==> src/rtl/imem_loader.sv <==
// Instruction memory loader: receives a big-endian byte stream (length, then words)
// over valid/ready and writes the words into instruction memory from LOAD_BASE upward.
// Optional trailing XOR checksum byte: define IMEM_LOADER_CHECKSUM_EN.
module imem_loader #(
  parameter int unsigned N         = 16,
  parameter int unsigned M         = 1024,
  parameter int unsigned LOAD_BASE = 1
) (
  input  logic         clk,
  input  logic         rst_n,
  input  logic         start,
  input  logic         in_valid,
  input  logic [7:0]   in_data,
  output logic         in_ready,
  output logic [N-1:0] mem_addr,
  output logic [N-1:0] mem_din,
  output logic         mem_we,
  output logic         busy,
  output logic         done,
  output logic         err,
  output logic [N-1:0] words_loaded
);

  // Largest word count that still fits between LOAD_BASE and the top of memory.
  localparam logic [31:0] MaxLen = 32'(M - LOAD_BASE);

  typedef enum logic [3:0] {
    StIdle,
    StLenHi,
    StLenLo,
    StDataHi,
    StDataLo,
    StWrite,
`ifdef IMEM_LOADER_CHECKSUM_EN
    StChk,
`endif
    StDone,
    StErr
  } state_e;

  state_e      state;
  logic [15:0] len;
  logic [7:0]  hi_byte;
  logic [15:0] len_next;
  logic        xfer;
`ifdef IMEM_LOADER_CHECKSUM_EN
  logic [7:0]  csum;
`endif

  assign xfer     = in_valid && in_ready;
  assign len_next = {len[15:8], in_data};

  // Load sequencer; every output is a register updated alongside the state.
  always_ff @(posedge clk or negedge rst_n) begin
    if (!rst_n) begin
      state        <= StIdle;
      in_ready     <= 1'b0;
      mem_we       <= 1'b0;
      mem_addr     <= N'(LOAD_BASE);
      mem_din      <= '0;
      busy         <= 1'b0;
      done         <= 1'b0;
      err          <= 1'b0;
      words_loaded <= '0;
      len          <= '0;
      hi_byte      <= '0;
`ifdef IMEM_LOADER_CHECKSUM_EN
      csum         <= '0;
`endif
    end else begin
      mem_we <= 1'b0;
`ifdef IMEM_LOADER_CHECKSUM_EN
      if (xfer) csum <= csum ^ in_data;
`endif
      case (state)
        StIdle, StDone, StErr: begin
          if (start) begin
            done         <= 1'b0;
            err          <= 1'b0;
            words_loaded <= '0;
            mem_addr     <= N'(LOAD_BASE);
            busy         <= 1'b1;
            in_ready     <= 1'b1;
            state        <= StLenHi;
`ifdef IMEM_LOADER_CHECKSUM_EN
            csum         <= '0;
`endif
          end
        end
        StLenHi: begin
          if (xfer) begin
            len[15:8] <= in_data;
            state     <= StLenLo;
          end
        end
        StLenLo: begin
          if (xfer) begin
            len[7:0] <= in_data;
            if (32'(len_next) > MaxLen) begin
              in_ready <= 1'b0;
              busy     <= 1'b0;
              err      <= 1'b1;
              state    <= StErr;
            end else if (len_next == 16'd0) begin
`ifdef IMEM_LOADER_CHECKSUM_EN
              state    <= StChk;
`else
              in_ready <= 1'b0;
              busy     <= 1'b0;
              done     <= 1'b1;
              state    <= StDone;
`endif
            end else begin
              state <= StDataHi;
            end
          end
        end
        StDataHi: begin
          if (xfer) begin
            hi_byte <= in_data;
            state   <= StDataLo;
          end
        end
        StDataLo: begin
          if (xfer) begin
            // Zero-extends or truncates the 16-bit word to N bits.
            mem_din  <= N'({hi_byte, in_data});
            mem_we   <= 1'b1;
            in_ready <= 1'b0;
            state    <= StWrite;
          end
        end
        StWrite: begin
          mem_addr     <= mem_addr + N'(1);
          words_loaded <= words_loaded + N'(1);
          if (32'(words_loaded) + 32'd1 == 32'(len)) begin
`ifdef IMEM_LOADER_CHECKSUM_EN
            in_ready <= 1'b1;
            state    <= StChk;
`else
            busy     <= 1'b0;
            done     <= 1'b1;
            state    <= StDone;
`endif
          end else begin
            in_ready <= 1'b1;
            state    <= StDataHi;
          end
        end
`ifdef IMEM_LOADER_CHECKSUM_EN
        StChk: begin
          if (xfer) begin
            in_ready <= 1'b0;
            busy     <= 1'b0;
            if (in_data == csum) begin
              done  <= 1'b1;
              state <= StDone;
            end else begin
              err   <= 1'b1;
              state <= StErr;
            end
          end
        end
`endif
        default: state <= StIdle;
      endcase
    end
  end

endmodule

==> config.mk <==
export PLATFORM = asap7
export DESIGN_NAME = imem_loader
export DESIGN_NICKNAME = d
export VERILOG_FILES = /design/src/rtl/imem_loader.sv
export SDC_FILE = /design/constraint.sdc
export NUM_CORES = 1
export LEC_CHECK = 0
export BUFFER_PORTS_ARGS = -buffer_cell BUFx3_ASAP7_75t_R
export CAP_MARGIN = 20
export CORE_MARGIN = 1.2
export CORE_UTILIZATION = 53
export CORNER = BC
export CTS_CLUSTER_DIAMETER = 25
export DETAILED_ROUTE_END_ITERATION = 10
export PLACE_DENSITY_LB_ADDON = 0.2
export SLEW_MARGIN = 5
export SYNTH_ARGS = -nofsm -noshare
export SYNTH_HDL_FRONTEND = slang
export SYNTH_SLANG_ARGS = --single-unit
export TNS_END_PERCENT = 30
==> constraint.sdc <==
# times in ps, capacitances in fF
create_clock -name clk -period 250 [get_ports clk]
set_clock_uncertainty 5 [all_clocks]
set_input_delay 25 -clock clk [delete_from_list [all_inputs] [get_ports clk]]
set_output_delay 25 -clock clk [all_outputs]
set_load 2 [all_outputs]
==> flow_summary.yaml <==
outcome:
  outcome: "finished, violations left"
  violations: "negative setup slack"
timing:
  drv_slew: 0
  worst_pin_slew_ps: 102
  layout_min_cycle_time_ps: 279
  relSlewSlack_pct: 68.1
  post-route-period-util_pct: 112
  finalHoldViolations: 0
  setup_viol: 5
  fmax_ghz: 3.58
  setup_ws_ps: -28.9
  rsz0062_at_grt: "true"
layout:
  fill_cells: 668
  n_antenna_cell: 0
  final_common_cell: "BUFx3"
  nets: 695
  layout_common_cells: "115 x BUFx3, 80 x DFFASRHQNx1, 80 x TIEHIx1, 65 x INVx1, 52 x NAND2x1"
  drive_gt1_share_pct: 37.8
  area_delta_synth_final_pct: 25.7
critical_path:
  critPathMaxFanout: 8
  arrival_ps: 308
  crit_type: "register to register"
  setup.worst_path.end_class: "register"
  critical_path_required_ps: 279
  r2r_cells: 8
  start_kind: "register"
synth:
  ys_seq_area_share_pct: 45.0
  ys_seq_elements: 80
  yosys_warnings: 1
  yosys.area_share.xor_xnor_pct: 5.04
  synthAdderAreaFrac_pct: 0.195
  synthCells: 483
  synth_area_um2: 67.4
  synth_comb_area_leader: "compound AO/OA/AOI/OAI gates"
  synth_compound_area_share_pct: 22.0
  syn_area_per_cell_um2: 0.139
  synth.distinct_cells: 34
  synthSimpleGateAreaFrac_pct: 20.1
global_routing:
  grt_pass1_vias: 4753
  grt-ovfl-total: 0
  grt_pass1_wl_mm: 2.27
  grt.total_usage_pct: 9.46
  grt_max_degree: 32
flow_run:
  max_cap_viol_count: 0
clock_tree:
  clkLatencyLatePin_ps: 49
  clockRootBuffer: "BUFx4"
  cts.path.max_buffers: 2
  cts_sinks: 80
  numCtsBuffers: 9
  cts.clk_slew.worst_paths_ps: 21
  ctsHtreeMaxLevel: 3
  cts_tree: "built"
pwr:
  power.density_nw_per_um2: 8150
  ir_worst_vdd_v: 0.00612
  total_power_mw: 0.690
  leakage_nw: 54.8
routing:
  route.vias.total: 5163
  drcViolationCount: 0
  drt-pass1-iter-count: 2
  wl_per_cell_um: 1.80
  via_per_inst: 6.71
  routed_wl_mm: 1.39
  ant_nets: 0
  drt_iter0_markers: 115
floorplan:
  die_x_um: 13.7
  die_area_um2: 187
  coreArea_um2: 124
  num_rows: 41
  start_util_pct: 54.2
  die_h_um: 13.7
  ioPinCount: 65
placed_design:
  port_buffers: 64
  dpl.hpwl_mm: 1.01
  routabilityCongestion: 0.574
  pre_cts_ws_ps: -28.4
hold_path:
  hold_class: "input port to register"
  hold_depth: 4
[Yosys cell counts]
cell type    number  area (µm²)
AO32x1            5       0.583
AOI211x1          5       0.875
OR4x1            21        2.14
AO22x2            1       0.146
OA31x2            1       0.219
AO21x1           46        4.02
AO31x2            1       0.233
XNOR2x2          12        1.92
XNOR2x1           2       0.350
AND2x2           16        1.40
NOR2x1            6       0.525
BUFx6f            2       0.292
OA211x2           3       0.350
NAND3x1           2       0.321
BUFx3             1      0.0875
INVx1            65        2.84
OR2x2            11       0.962
OR5x1             4       0.467
DFFASRHQNx1      80        30.3
MAJx2             1       0.131
BUFx2            26        1.90
AO221x1           1       0.146
OA21x2           50        5.10
NAND2x1          52        4.55
OR3x2             1       0.102
OR3x1            21        1.84
XOR2x2            7        1.12
OAI21x1          21        2.45
AND3x1            9       0.787
AOI21x1           5       0.583
AND4x1            1       0.102
TIEHIx1           1      0.0437
NOR3x1            2       0.321
AO22x1            1       0.131
[final timing paths]
check / to / slack [ps] / start
worst max-delay path: done / -29 / words_loaded[0]
max in group asynchronous: words_loaded[2] / 170 / rst_n
worst min-delay path: mem_din[5] / 8 / in_data[5]
worst max register to register: done / -29 / words_loaded[0]
worst min register to register: err / 35 / err
min in group asynchronous: len[14] / 12 / rst_n
[logic make-up after synthesis]
family | count (synthesis)
flip-flops | 80
adder cells (fa/ha/maj) | 1
buffers and inverters | 94
AND/OR/NAND/NOR | 146
XOR/XNOR | 21
AO/OA/AOI/OAI | 140
other | 1
[final cells by class]
class	count	area [µm²]	area share, %
multi-input cells	308	31.9	37.7
flip-flops and latches	80	30.3	35.8
repair buffers	139	12.0	14.2
tie cells	80	3.50	4.13
inverters	65	2.84	3.36
well taps	82	2.39	2.82
clock buffers	10	1.15	1.36
clock inverters	6	0.569	0.671
[where the power goes]
part           leakage (nW)  internal [mW]  switching, mW
Clock                  1.35          0.131          0.186
Sequential             9.09          0.329       0.000650
Combinational          44.4         0.0133         0.0303
[critical path: stages, from the launching register on]
cell and delay [ps]:
DFFASRHQNx1 45, OR5x2 52, BUFx6f 20, XNOR2x2 20, OA211x2 22, OR4x1 25, OR4x1 30, OR3x2 31
AOI211x1 12
[stage by stage]
stage / hold WS, ps / util [%] / cell area, µm² / TNS (ps) / std cells
after floorplan: -5.79 / - / 70.8 / -114 / 562
after global placement: 34.5 / 65.5 / 81.4 / -92.0 / 733
after detailed placement: 35.3 / 65.5 / 81.4 / -108 / 733
after CTS: 6.69 / 68.1 / 84.7 / -102 / 770
after global routing: 5.70 / 68.1 / 84.7 / -129 / 770
final: 7.69 / 68.1 / 84.7 / -112 / 770
[timing repair]
action	in CTS	in global routing
endpoints found under the setup margin	5	6
setup buffers	0	0
gates resized for setup	3	0
endpoints found under the hold margin	74	0
pin swaps	2	2
hold buffers	21	0
[routing by layer]
layer / vias to the layer above / GRT usage (%) / share of wire (%) / wire, µm
M1: 1930 / - / - / -
M2: 2844 / 21.1 / 36 / 499
M3: 350 / 19.4 / 50 / 698
M4: 39 / 3.07 / 11 / 149
M5: 0 / 2.89 / 2.8 / 39
M6: 0 / 0 / 0 / 0
M7: - / 0 / 0 / 0
[state kept, by name (all words and copies together), names as in the netlist]
signal and flops:
busy 1, done 1, err 1, hi_byte 8
in_ready 1, len 16, mem_addr 16, mem_din 16
mem_we 1, state 3, words_loaded 16
Note: power is estimated with default switching activity, not from simulation.
